File: src/rtl/ps2_pkg.sv
// Shared constants and payload types for the PS/2 keyboard receiver.
package ps2_pkg;

    localparam logic [7:0] PS2_EXT   = 8'hE0;
    localparam logic [7:0] PS2_BRK   = 8'hF0;

    localparam logic [7:0] KEY_LEFT  = 8'h6B;
    localparam logic [7:0] KEY_RIGHT = 8'h74;
    localparam logic [7:0] KEY_UP    = 8'h75;
    localparam logic [7:0] KEY_DOWN  = 8'h72;
    localparam logic [7:0] KEY_ENTER = 8'h5A;
    localparam logic [7:0] KEY_SPACE = 8'h29;

    localparam int unsigned PS2_FRAME_BITS = 11;
    localparam int unsigned PS2_CNT_W      = 4;

    typedef struct packed {
        logic [7:0] code;
        logic       ext;
        logic       brk;
    } key_evt_t;

    typedef struct packed {
        logic [7:0] code;
        logic       ext;
    } key_hold_t;

endpackage

File: src/rtl/ps2_key_rx_if.sv
// Key event and hold-state bus from the PS/2 receiver to the game logic.
interface ps2_key_rx_if;
    logic       key_valid;
    logic [7:0] key_code;
    logic       key_ext;
    logic       key_break;
    logic [7:0] held_key;
    logic       held_ext;
    logic       frame_err;

    modport master (
        output key_valid, key_code, key_ext, key_break,
        output held_key, held_ext, frame_err
    );

    modport slave (
        input key_valid, key_code, key_ext, key_break,
        input held_key, held_ext, frame_err
    );
endinterface

File: src/rtl/ps2_frame_rx.sv
// PS/2 deframer: synchronises kclk/kdata, collects 11-bit frames,
// checks start/parity/stop and abandons stalled partial frames.
module ps2_frame_rx
    import ps2_pkg::*;
#(
    parameter int unsigned TIMEOUT_CYC = 100000
) (
    input  logic       clk,
    input  logic       rst,
    input  logic       kclk,
    input  logic       kdata,
    output logic       byte_valid,
    output logic [7:0] byte_data,
    output logic       byte_err,
    output logic       byte_timeout
);

    localparam int unsigned TO_W = $clog2(TIMEOUT_CYC + 1);
    localparam int unsigned SH_W = PS2_FRAME_BITS - 1;

    logic [2:0]           kclk_sync;
    logic [1:0]           kdata_sync;
    logic [PS2_CNT_W-1:0] bit_cnt;
    logic [SH_W-1:0]      shift;
    logic [TO_W-1:0]      to_cnt;

    logic fall;
    logic kbit;
    logic last_bit;
    logic frame_ok;

    assign fall     = kclk_sync[2] & ~kclk_sync[1];
    assign kbit     = kdata_sync[1];
    assign last_bit = (bit_cnt == PS2_CNT_W'(PS2_FRAME_BITS - 1));
    // shift holds start at [0], d0..d7 at [8:1], parity at [9]; kbit is the stop bit
    assign frame_ok = ~shift[0] & kbit & (^shift[9:1]);

    always_ff @(posedge clk) begin
        if (rst) begin
            kclk_sync    <= '1;
            kdata_sync   <= '1;
            bit_cnt      <= '0;
            shift        <= '0;
            to_cnt       <= '0;
            byte_valid   <= 1'b0;
            byte_err     <= 1'b0;
            byte_data    <= '0;
            byte_timeout <= 1'b0;
        end else begin
            kclk_sync    <= {kclk_sync[1:0], kclk};
            kdata_sync   <= {kdata_sync[0], kdata};
            byte_valid   <= 1'b0;
            byte_err     <= 1'b0;
            byte_timeout <= 1'b0;

            if (fall) begin
                to_cnt <= '0;
                if (last_bit) begin
                    bit_cnt    <= '0;
                    byte_valid <= frame_ok;
                    byte_err   <= ~frame_ok;
                    byte_data  <= shift[8:1];
                end else begin
                    bit_cnt <= bit_cnt + PS2_CNT_W'(1);
                    shift   <= {kbit, shift[SH_W-1:1]};
                end
            end else if (bit_cnt != '0) begin
                // saturating idle counter; reaching the limit abandons the frame once
                if (to_cnt == TO_W'(TIMEOUT_CYC - 1)) begin
                    to_cnt       <= TO_W'(TIMEOUT_CYC);
                    bit_cnt      <= '0;
                    byte_timeout <= 1'b1;
                end else if (to_cnt != TO_W'(TIMEOUT_CYC)) begin
                    to_cnt <= to_cnt + TO_W'(1);
                end
            end else begin
                to_cnt <= '0;
            end
        end
    end

endmodule

File: src/rtl/ps2_key_rx.sv
// PS/2 keyboard receiver: decodes E0/F0 prefixes into make/break events
// and tracks the most recently pressed key for the game logic.
module ps2_key_rx
    import ps2_pkg::*;
#(
    parameter int unsigned TIMEOUT_CYC = 100000
) (
    input  logic          clk,
    input  logic          rst,
    input  logic          kclk,
    input  logic          kdata,
    ps2_key_rx_if.master  kbus
);

    logic       byte_valid;
    logic [7:0] byte_data;
    logic       byte_err;
    logic       byte_timeout;

    ps2_frame_rx #(
        .TIMEOUT_CYC (TIMEOUT_CYC)
    ) u_frame (
        .clk          (clk),
        .rst          (rst),
        .kclk         (kclk),
        .kdata        (kdata),
        .byte_valid   (byte_valid),
        .byte_data    (byte_data),
        .byte_err     (byte_err),
        .byte_timeout (byte_timeout)
    );

    logic      ext_pend,  ext_pend_n;
    logic      brk_pend,  brk_pend_n;
    logic      key_valid, key_valid_n;
    logic      frame_err, frame_err_n;
    key_evt_t  evt_q,     evt_n;
    key_hold_t hold_q,    hold_n;

    always_comb begin
        ext_pend_n  = ext_pend;
        brk_pend_n  = brk_pend;
        key_valid_n = 1'b0;
        frame_err_n = 1'b0;
        evt_n       = evt_q;
        hold_n      = hold_q;

        if (byte_err) begin
            frame_err_n = 1'b1;
            ext_pend_n  = 1'b0;
            brk_pend_n  = 1'b0;
        end else if (byte_timeout) begin
            ext_pend_n = 1'b0;
            brk_pend_n = 1'b0;
        end else if (byte_valid) begin
            case (byte_data)
                PS2_EXT: ext_pend_n = 1'b1;
                PS2_BRK: brk_pend_n = 1'b1;
                default: begin
                    key_valid_n = 1'b1;
                    evt_n       = '{code: byte_data, ext: ext_pend, brk: brk_pend};
                    ext_pend_n  = 1'b0;
                    brk_pend_n  = 1'b0;
                    // last press wins; only releasing the held key clears it
                    if (!brk_pend) begin
                        hold_n = '{code: byte_data, ext: ext_pend};
                    end else if (hold_q.code == byte_data && hold_q.ext == ext_pend) begin
                        hold_n = '0;
                    end
                end
            endcase
        end
    end

    always_ff @(posedge clk) begin
        if (rst) begin
            ext_pend  <= 1'b0;
            brk_pend  <= 1'b0;
            key_valid <= 1'b0;
            frame_err <= 1'b0;
            evt_q     <= '0;
            hold_q    <= '0;
        end else begin
            ext_pend  <= ext_pend_n;
            brk_pend  <= brk_pend_n;
            key_valid <= key_valid_n;
            frame_err <= frame_err_n;
            evt_q     <= evt_n;
            hold_q    <= hold_n;
        end
    end

    assign kbus.key_valid = key_valid;
    assign kbus.key_code  = evt_q.code;
    assign kbus.key_ext   = evt_q.ext;
    assign kbus.key_break = evt_q.brk;
    assign kbus.held_key  = hold_q.code;
    assign kbus.held_ext  = hold_q.ext;
    assign kbus.frame_err = frame_err;

endmodule

File: src/flat_wrapper.sv
// flat-port wrapper written by rule: the top's interface ports become plain ports
module ps2_key_rx_flat import ps2_pkg::*;
#(
    parameter int unsigned TIMEOUT_CYC = 100000
)
  (clk, rst, kclk, kdata, kbus_key_valid, kbus_key_code, kbus_key_ext, kbus_key_break, kbus_held_key, kbus_held_ext, kbus_frame_err);
  ps2_key_rx_if kbus_i ();
  input  logic clk;
  input  logic rst;
  input  logic kclk;
  input  logic kdata;
  output wire logic [$bits(kbus_i.key_valid)-1:0] kbus_key_valid;
  output wire logic [$bits(kbus_i.key_code)-1:0] kbus_key_code;
  output wire logic [$bits(kbus_i.key_ext)-1:0] kbus_key_ext;
  output wire logic [$bits(kbus_i.key_break)-1:0] kbus_key_break;
  output wire logic [$bits(kbus_i.held_key)-1:0] kbus_held_key;
  output wire logic [$bits(kbus_i.held_ext)-1:0] kbus_held_ext;
  output wire logic [$bits(kbus_i.frame_err)-1:0] kbus_frame_err;
  assign kbus_key_valid = kbus_i.key_valid;
  assign kbus_key_code = kbus_i.key_code;
  assign kbus_key_ext = kbus_i.key_ext;
  assign kbus_key_break = kbus_i.key_break;
  assign kbus_held_key = kbus_i.held_key;
  assign kbus_held_ext = kbus_i.held_ext;
  assign kbus_frame_err = kbus_i.frame_err;
  ps2_key_rx #(.TIMEOUT_CYC(TIMEOUT_CYC)) u_core (.clk(clk), .rst(rst), .kclk(kclk), .kdata(kdata), .kbus(kbus_i));
endmodule
File: config.mk
export PLATFORM = ihp-sg13g2
export DESIGN_NAME = ps2_key_rx_flat
export DESIGN_NICKNAME = d
export VERILOG_FILES = /design/src/rtl/ps2_pkg.sv /design/src/rtl/ps2_key_rx_if.sv /design/src/rtl/ps2_frame_rx.sv /design/src/rtl/ps2_key_rx.sv /design/src/flat_wrapper.sv
export SDC_FILE = /design/constraint.sdc
export NUM_CORES = 1
export LEC_CHECK = 0
export BUFFER_PORTS_ARGS = -buffer_cell sg13g2_buf_2
export CAP_MARGIN = 0
export CORE_MARGIN = 20
export CORE_UTILIZATION = 45
export DETAILED_ROUTE_END_ITERATION = 10
export SKIP_LAST_GASP = 1
export SLEW_MARGIN = 20
export SYNTH_ARGS = -nofsm -noshare
export SYNTH_HDL_FRONTEND = slang
export SYNTH_HIERARCHICAL = 1
export SYNTH_SLANG_ARGS = --single-unit
File: constraint.sdc
create_clock -name clk -period 1.69 [get_ports clk]
set_clock_uncertainty 0.15 [all_clocks]
set_input_delay 0.338 -clock clk [delete_from_list [all_inputs] [get_ports clk]]
set_output_delay 0.338 -clock clk [all_outputs]
set_load 0.02 [all_outputs]
==> impl_results.md, run 1 <==
* Outcome: finished with violations
* Violated checks: fanout limit
* Ordered list of cells on the worst path: nand4_1 > nor4_2 > nand4_1 > o21ai_1 > a21oi_1
* Hold Vio Cnt, Final at 0
* Post-Synthesis Cell Area at 0.00649 mm2
* # Taps at 0
* Die footprint at 0.0256 mm2
* Die extent in x at 160 um
* Crit-path leading delay family: simple AND/OR/NAND/NOR gates
* Setup tns final at 0 ns
* Maximum clock path buffer count at 2
* I/O pin count at 25
* Remaining Overflow, GRT at 0
* Die height at 160 um
* Area growth, synth to finish at 18.0%
* Fin crit period at 1.44 ns
* Final Cycle Share at 85.2%
* Pleak at 429 nW
* Post-Route WL at 10400 um
* Design area at 0.00766 mm2
* Largest net degree at the start of global routing at 17
* Most numerous cell in the Yosys netlist: dfrbpq_1
* Setup crit start kind: register
* Crit end category: register
* Layout cell share with drive strength beyond 1 at 8.85%
* Peak VDD IR at 0.00552 V
* RSZ-0062 raised after global routing: no
* Top post-synthesis cells by count: 70 x dfrbpq_1, 59 x nand2_1, 37 x a21oi_1, 33 x o21ai_1, 26 x xnor2_1
* Worst-Skew Late Latency at 0.33 ns
* Detail Route Antenna Nets at 0
* Cells after Synth at 391
* Yosys warns at 5
* Fmax at 694 MHz
* # DRC at 0
* Slew margin rel. at 87.8%
* Synth top area cells: dfrbpq_1 53%, nand2_1 6.6%, xnor2_1 5.8%, a21oi_1 5.2%, o21ai_1 4.6%
* Path category of the worst min-delay check: input pin to register
* Root Driver: buf_4
* Initial antenna violation count at 0
* H-tree lvl count at 4
* Gr usage total at 5.67%
* Crit path buffers/inverters at 0
* Area leader, netlist: dfrbpq_1
* PwrDens at 456 mW/mm2
* CP max-delay cell: nor4_2
* Rows at 31
* Max-fanout violation count at 1
* Final nets at 516
* Final Setup Violations at 0
* # Max-Cap Violations at 0
* DR WL/cell at 19.9 um
* Seq/Total Area, Yosys at 52.8%
* Post-Place Cell Area at 0.00720 mm2
* CORE AREA at 0.0140 mm2
* CTS tree: built
* HPWL Detailed at 7810 um
* First-pass GRT wire length at 17100 um
* Synthesized flop and latch total at 70
* Clk slew on worst S/H paths at 0.03 ns
* WL Metal3 at 4620 um
* Drt first pass iters at 4
* Final count of pins violating max slew at 0
* Area share of the largest cell type after synthesis at 52.8%
* Slew @ Worst Pin at 0.307 ns
* Critical Path Most Common Cell: nand4_1
* Port bufs at 24
* Global placement routability congestion at 0.471
* CP Class: register to register
* Synth cell types at 30
* Metal2 Routed Length at 5480 um
* # diodes at 0
* Clock sink count at 70
* Worst-path fanout max at 7
* Via/cell ratio at 5.68
* Metal4 wire length at 266 um
* Via count at 2953
* Ys flop type: dfrbpq_1
* Mean Syn Cell Area at 16.6 um2
* Initial Utilization at 46.4%
* Starting DRC count in detailed routing at 148
* Peak per-stage delay on the critical path at 0.30 ns
* CP Data Required Time at 1.75 ns
* Arrival time at the worst endpoint at 1.50 ns
* Vias in the first global route at 2921
* Inserted Clock Buffers at 17
## through the flow
stage | hold WS (ns) | total power, mW | setup slack (ns) | cells | util (%)
after detailed placement | 0.124 | 2.32 | 0.270 | 492 | 51.4
after global placement | 0.120 | 2.32 | 0.295 | 492 | 51.4
after CTS | 0.00954 | 3.52 | 0.258 | 519 | 54.6
final | 0.0286 | 3.50 | 0.250 | 520 | 54.7
after floorplan | 0.116 | 2.31 | 0.336 | 459 | -
after global routing | 0.0155 | 3.59 | 0.115 | 520 | 54.7
## layout by cell type, fill, tap and decap left out
cell type,n
nor4_1,3
and2_1,13
nor4_2,1
and4_1,6
buf_2,24
nand3_1,21
nor3_1,5
nand4_1,22
nand3b_1,2
or4_1,1
dfrbpq_1,70
inv_1,19
nand2_1,59
nor2_1,19
nor2_2,2
nor3_2,1
or2_1,10
a21oi_1,37
tiehi,70
xnor2_1,26
nor2b_1,13
a22oi_1,2
xor2_1,6
nor2b_2,1
o21ai_1,33
or3_1,1
buf_4,1
buf_1,31
dlygate4sd3_1,1
nand2b_1,4
buf_8,16
## routing by layer
layer   global-route usage [%]  part of all wire, %
Metal3                    8.88                   45
Metal4                   0.124                  2.6
Metal2                    14.4                   53
Metal5                       0                0.048
## worst paths after layout
kind,end,startpoint,cells past startpoint,slack (ns)
worst max-delay path,u_core/u_frame/to_cnt[15],u_core/u_frame/to_cnt[0],5,0.25
worst min-delay path,u_core/u_frame/kclk_sync[0],kclk,2,0.03
worst max register to register,u_core/u_frame/to_cnt[15],u_core/u_frame/to_cnt[0],5,0.25
worst min register to register,u_core/kbus.frame_err,u_core/u_frame/byte_err,1,0.13
## worst reg2reg max path: stages (launching register included)
cell and delay, ns:
dfrbpq_1 0.24, nand4_1 0.17, nor4_2 0.30, nand4_1 0.25, o21ai_1 0.14, a21oi_1 0.08
## registers in the layout, summed over array words and instances, names as in the netlist
signal                       flops
u_core/u_frame/kclk_sync         3
u_core/u_frame/to_cnt           17
u_core/u_frame/byte_data         8
u_core/kbus.key_ext              1
u_core/u_frame/shift            10
u_core/u_frame/bit_cnt           4
u_core/kbus.key_break            1
u_core/kbus.key_valid            1
u_core/u_frame/byte_err          1
u_core/ext_pend                  1
u_core/u_frame/byte_timeout      1
u_core/kbus.key_code             8
u_core/u_frame/byte_valid        1
u_core/u_frame/kdata_sync        2
u_core/kbus.held_ext             1
u_core/kbus.held_key             8
u_core/brk_pend                  1
u_core/kbus.frame_err            1
## where the power goes
group	switching, mW	internal (mW)
clock	0.463	0.731
sequential	0.00437	2.24
combinational	0.0444	0.0157
## layout make-up
| class | count | area (um2) |
|---|---|---|
| clock buffers | 17 | 392 |
| clock inverters | 10 | 54.4 |
| fillers | 780 | 6340 |
| inverters | 9 | 49.0 |
| multi-input cells | 288 | 2770 |
| flip-flops and latches | 70 | 3430 |
| tie cells | 70 | 508 |
| repair buffers | 56 | 459 |
## logic make-up (layout without fill, tap and decap cells)
group	count (synthesis)	after routing	share of synthesized area, %
AND/OR/NAND/NOR	184	184	25.4
AO/OA/AOI/OAI	72	72	10.1
flip-flops	70	70	52.8
XOR/XNOR	32	32	7.15
buffers and inverters	31	92	4.30
other	2	70	0.224
## repair_timing
action | 4_1_cts | 5_1_grt
setup buffers | 0 | 0
gates resized for setup | 0 | 0
endpoints found under the hold margin | 0 | 1
hold buffers | 0 | 1
Note: power is estimated with default switching activity, not from simulation.
==> run 2: changes to the inputs <==
- PLACE_DENSITY: default -> 0.67
- clock period: 1.69 -> 1.3 ns (I/O delays scaled with it)
==> impl_results.md, run 2 (same netlist as run 1, synthesis figures left out) <==
* CORE AREA at 0.0140 mm2
* Crit Reg-Reg Startpoint: u_core/u_frame/to_cnt[2]
* Hold Vio Cnt, Final at 0
* Detail Route Antenna Nets at 0
* FF-to-FF path depth at 7
* # Taps at 0
* Fmax at 769 MHz
* Max-fanout violation count at 1
* CTS tree: built
* Final Cycle Share at 100%
* Setup WS pre-CTS at -0.0119 ns
* Starting DRC count in detailed routing at 213
* HPWL Detailed at 7910 um
* Pleak at 412 nW
* Slew margin rel. at 87.9%
* Final Setup Violations at 1
* Gr usage total at 5.92%
* Initial Utilization at 46.4%
* Tot Pwr at 4.60 mW
* Remaining Overflow, GRT at 0
* Area growth, synth to finish at 23.1%
* Die height at 160 um
* Post-Route WL at 10600 um
* CP Class: register to register
* Top flop regs: u_core/u_frame/to_cnt: 17 flops, u_core/u_frame/shift: 10 flops
* Clk slew on worst S/H paths at 0.03 ns
* Outcome: finished with violations
* # Max-Cap Violations at 0
* Worst-path fanout max at 4
* Slew @ Worst Pin at 0.304 ns
* Via count at 2996
* H-tree lvl count at 4
* RSZ-0062 raised after global routing: yes
* Crit end category: register
* Initial antenna violation count at 0
* Path category of the worst min-delay check: input pin to register
* Port bufs at 24
* Fin crit period at 1.30 ns
* DR WL/cell at 19.3 um
* Biggest register: u_core/u_frame/to_cnt
* Final count of pins violating max slew at 0
* CP Data Required Time at 1.36 ns
* Commonest non-fill, non-tap cell in the layout: tiehi
* Maximum clock path buffer count at 2
* Die footprint at 0.0256 mm2
* PwrDens at 576 mW/mm2
* Final nets at 543
* Layout cell share with drive strength beyond 1 at 13.2%
* Arrival time at the worst endpoint at 1.36 ns
* Violated checks: fanout limit, setup timing
* Largest register FFs at 17
* Die extent in x at 160 um
* Root Driver: buf_4
* Hold_sp: rst
* Peak VDD IR at 0.00662 V
* Hold Path Sink: u_core/u_frame/byte_err
* # diodes at 0
* Final setup margin at -0.000661 ns
* I/O pin count at 25
* Crit Reg-Reg Endpoint: u_core/u_frame/to_cnt[13]
* R2R Setup Slk at -0.0007 ns
* Global placement routability congestion at 0.471
* Hold Path Depth at 4
* Clock sink count at 70
* First-pass GRT wire length at 17700 um
* Largest net degree at the start of global routing at 17
* Vias in the first global route at 2964
* Inserted Clock Buffers at 17
* Drt first pass iters at 4
* Rows at 31
* Via/cell ratio at 5.43
* # DRC at 0
* Setup crit start kind: register
* Worst-Skew Late Latency at 0.33 ns
* Commonest non-fill, non-tap cells in the layout: 70 x tiehi, 63 x dfrbpq_1, 58 x nand2_1
-- run 2: what timing repair did --
item | in CTS | in global routing
pin swaps | 2 | 9
hold buffers | 2 | 0
setup endpoints to repair | 3 | 27
hold endpoints to repair | 2 | 0
resized for setup | 2 | 14
setup buffers | 4 | 6
-- run 2: power breakdown --
part / total, mW / switching (mW) / internal [mW]
clock network: 1.60 / 0.607 / 0.993
logic: 0.0892 / 0.0621 / 0.0271
registers: 2.91 / 0.00332 / 2.91
-- run 2: worst max-delay path, stage by stage, from the launching register on --
cell,delay [ns]
dfrbpq_2,0.19
nand4_1,0.11
buf_2,0.12
nor4_2,0.18
buf_2,0.15
nand3_1,0.11
xor2_1,0.12
nor2_1,0.06
-- run 2: metal layers --
layer	global-route usage, %	routed length [um]
Metal3	8.89	4490
Metal2	15.5	5840
Metal4	0.0529	306
Metal5	0	0
-- run 2: how the worst max path moves through the flow --
stage	from	end	slack (ns)	cells after the start
6_report	u_core/u_frame/to_cnt[2]	u_core/u_frame/to_cnt[13]	-0.0007	7
5_1_grt	u_core/u_frame/to_cnt[2]	u_core/u_frame/to_cnt[13]	-0.07	7
4_1_cts	u_core/u_frame/to_cnt[1]	u_core/u_frame/to_cnt[13]	-0.001	6
3_5_place_dp	u_core/u_frame/to_cnt[2]	u_core/u_frame/to_cnt[13]	-0.01	6
3_3_place_gp	u_core/u_frame/to_cnt[2]	u_core/u_frame/to_cnt[13]	0.05	6
2_1_floorplan	u_core/u_frame/to_cnt[0]	u_core/u_frame/to_cnt[15]	-0.005	6
-- run 2: metrics by stage --
| stage | setup TNS, ns | hold slack [ns] | utilization [%] | cell area (um2) | std cells |
|---|---|---|---|---|---|
| after floorplan | -0.00488 | 0.116 | - | 6990 | 459 |
| after detailed placement | -0.0119 | 0.123 | 52.5 | 7350 | 508 |
| after global routing | -0.452 | 0.0600 | 57.1 | 7990 | 552 |
| after global placement | 0 | 0.118 | 52.5 | 7350 | 508 |
| final | -0.000661 | 0.0579 | 57.1 | 7990 | 552 |
| after CTS | -0.00296 | 0.0633 | 56.4 | 7900 | 546 |
-- run 2: area by class of cell --
type                            instances  area (um2)
Fill cell                             766        6010
Sequential cell                        70        3440
Multi-Input combinational cell        288        2810
Timing Repair Buffer                   83         702
Tie cell                               70         508
Clock buffer                           22         428
Clock inverter                         10        54.4
Inverter                                9        49.0
==> run 3: changes to the inputs <==
- ABC_AREA: default -> 1
==> impl_results.md, run 3 <==
* HPWL Detailed at 6920 um
* Top post-synthesis cells by count: 70 x dfrbpq_1, 61 x nand2_1, 49 x a21oi_1, 36 x inv_1, 29 x nor2_1
* Crit Reg-Reg Endpoint: u_core/u_frame/to_cnt[16]
* Root Driver: buf_4
* Initial antenna violation count at 0
* Biggest register: u_core/u_frame/to_cnt
* Setup WS pre-CTS at 0.0211 ns
* Vias in the first global route at 2720
* Worst-Skew Late Latency at 0.34 ns
* Sw Ratio at 14.8%
* Hold Path Sink: u_core/u_frame/bit_cnt[1]
* CTS tree: built
* CP Class: register to register
* Post-Synthesis Cell Area at 0.00608 mm2
* Sw power at 0.679 mW
* Post-Route WL at 9220 um
* Detail Route Antenna Nets at 0
* Starting DRC count in detailed routing at 72
* Setup crit start kind: register
* Layout cell share with drive strength beyond 1 at 15.0%
* Largest net degree at the start of global routing at 17
* Ys flop type: dfrbpq_1
* Hold Vio Cnt, Final at 0
* Fin crit period at 1.24 ns
* # Max-Cap Violations at 0
* Most numerous cell in the Yosys netlist: dfrbpq_1
* Final setup margin at 0.0632 ns
* Port bufs at 24
* Area growth, synth to finish at 23.1%
* Violated checks: fanout limit
* Synth cell types at 28
* Outcome: finished with violations
* Arrival time at the worst endpoint at 1.31 ns
* PwrDens at 615 mW/mm2
* Gr usage total at 5.55%
* Hold Path Depth at 3
* # Taps at 0
* P_int at 3.92 mW
* Cells after Synth at 377
* Worst-path fanout max at 4
* I/O pin count at 25
* Peak VDD IR at 0.00880 V
* Initial Utilization at 46.4%
* CP Data Required Time at 1.37 ns
* Seq/Total Area, Yosys at 56.4%
* Tot Pwr at 4.60 mW
* Rows at 30
* Slew @ Worst Pin at 0.193 ns
* Global placement routability congestion at 0.459
* Pleak at 382 nW
* Synth top area cells: dfrbpq_1 56%, a21oi_1 7.3%, nand2_1 7.3%, nand3_1 3.7%, nor2_1 3.5%
* Fmax at 809 MHz
* Area share of the largest cell type after synthesis at 56.4%
* Final Setup Violations at 0
* Slew margin rel. at 92.3%
* CORE AREA at 0.0131 mm2
* Crit end category: register
* # DRC at 0
* Via count at 2633
* Path category of the worst min-delay check: input pin to register
* Maximum clock path buffer count at 2
* H-tree lvl count at 4
* Remaining Overflow, GRT at 0
* Die footprint at 0.0244 mm2
* Commonest non-fill, non-tap cell in the layout: tiehi
* Final Cycle Share at 95.1%
* Synthesized flop and latch total at 70
* Hold_sp: rst
* Inserted Clock Buffers at 17
* DR WL/cell at 17.6 um
* Final count of pins violating max slew at 0
* Mean Syn Cell Area at 16.1 um2
* Yosys warns at 5
* Via/cell ratio at 5.02
* First-pass GRT wire length at 15300 um
* Top flop regs: u_core/u_frame/to_cnt: 17 flops, u_core/u_frame/shift: 10 flops
* Comb power frac at 2.8%
* R2R Setup Slk at 0.06 ns
* Largest register FFs at 17
* Drt first pass iters at 4
* Crit Reg-Reg Startpoint: u_core/u_frame/to_cnt[0]
* # diodes at 0
* Max-fanout violation count at 1
* Die extent in x at 156 um
* Commonest non-fill, non-tap cells in the layout: 70 x tiehi, 66 x dfrbpq_1, 58 x nand2_1
* Final nets at 521
* Clock sink count at 70
* Clock power frac at 33.3%
* Fillers at 737
* Seq pwr share at 63.8%
* Clk slew on worst S/H paths at 0.03 ns
* Die height at 156 um
* FF-to-FF path depth at 9
* Hold slack at 0.0677 ns
* Area leader, netlist: dfrbpq_1
==> run 3: cells by family (layout without fill, tap and decap cells) <==
kind of cell	count (synthesis)	after routing	synth area share, %
AOI/OAI and AO/OA	73	73	11.0
xor gates and xnor gates	13	13	3.10
buffers and inverters	51	131	5.46
DFF	70	70	56.4
other	2	70	0.239
and+or+nand+nor	168	168	23.9
==> run 3: power by group through the flow <==
stage | sequential (mW) | combinational (mW) | clock, mW
2_1_floorplan | 2.96 | 0.0943 | 0
3_3_place_gp | 2.97 | 0.121 | 0
3_5_place_dp | 2.97 | 0.123 | 0
4_1_cts | 2.94 | 0.128 | 1.58
5_1_grt | 2.94 | 0.150 | 1.68
6_report | 2.94 | 0.130 | 1.53
==> run 3: worst max-delay path by stage <==
stage,startpoint,endpoint,slack (ns),depth (start not counted)
after floorplan,u_core/u_frame/to_cnt[0],u_core/u_frame/to_cnt[10],0.15,7
after global placement,u_core/u_frame/byte_data[5],u_core/kbus.key_code[4],0.08,9
after detailed placement,u_core/u_frame/to_cnt[0],u_core/u_frame/to_cnt[15],0.02,8
after CTS,u_core/u_frame/to_cnt[0],u_core/u_frame/to_cnt[15],0.004,8
after global routing,u_core/u_frame/to_cnt[0],u_core/u_frame/to_cnt[16],-0.03,9
final,u_core/u_frame/to_cnt[0],u_core/u_frame/to_cnt[16],0.06,9
==> run 3: routing by layer <==
| metal | vias to the layer above | share of wire [%] | wire length, um | GRT usage, % |
|---|---|---|---|---|
| Metal2 | 1101 | 53 | 4860 | 13.7 |
| Metal3 | 21 | 46 | 4280 | 9.05 |
| Metal1 | 1511 | - | - | - |
| Metal4 | 0 | 0.88 | 81 | 0 |
| Metal5 | - | 0 | 0 | 0 |
==> run 3: cell type report <==
| class | instances | area (um2) | share of cell area [%] |
|---|---|---|---|
| Multi-Input combinational cell | 254 | 2330 | 31.1 |
| Clock inverter | 10 | 54.4 | 0.727 |
| Tie cell | 70 | 508 | 6.79 |
| Inverter | 42 | 243 | 3.25 |
| Sequential cell | 70 | 3440 | 45.9 |
| Timing Repair Buffer | 62 | 526 | 7.03 |
| Clock buffer | 17 | 392 | 5.24 |
==> run 3: repair_timing <==
item	4_1_cts	5_1_grt
endpoints found under the setup margin	0	18
hold buffers	2	0
hold endpoints to repair	2	0
gates resized for setup	0	11
setup buffers	0	7
==> run 3: through the flow <==
step,utilization [%],instance area (um2),cells,TNS (ns)
after global placement,52.8,6930,489,0
after global routing,57.1,7490,525,-0.0309
final,57.1,7490,525,0
after CTS,56.5,7410,518,0
after detailed placement,52.8,6930,489,0
after floorplan,-,6580,445,0
==> run 3: critical path: stages (launching register included) <==
cell      delay, ns
dfrbpq_2       0.20
nand2_2        0.08
nor2b_2        0.07
nand3_1        0.12
nor3_2         0.17
buf_2          0.13
nand3_1        0.06
nand2_1        0.04
nand2_1        0.05
nor2b_1        0.05
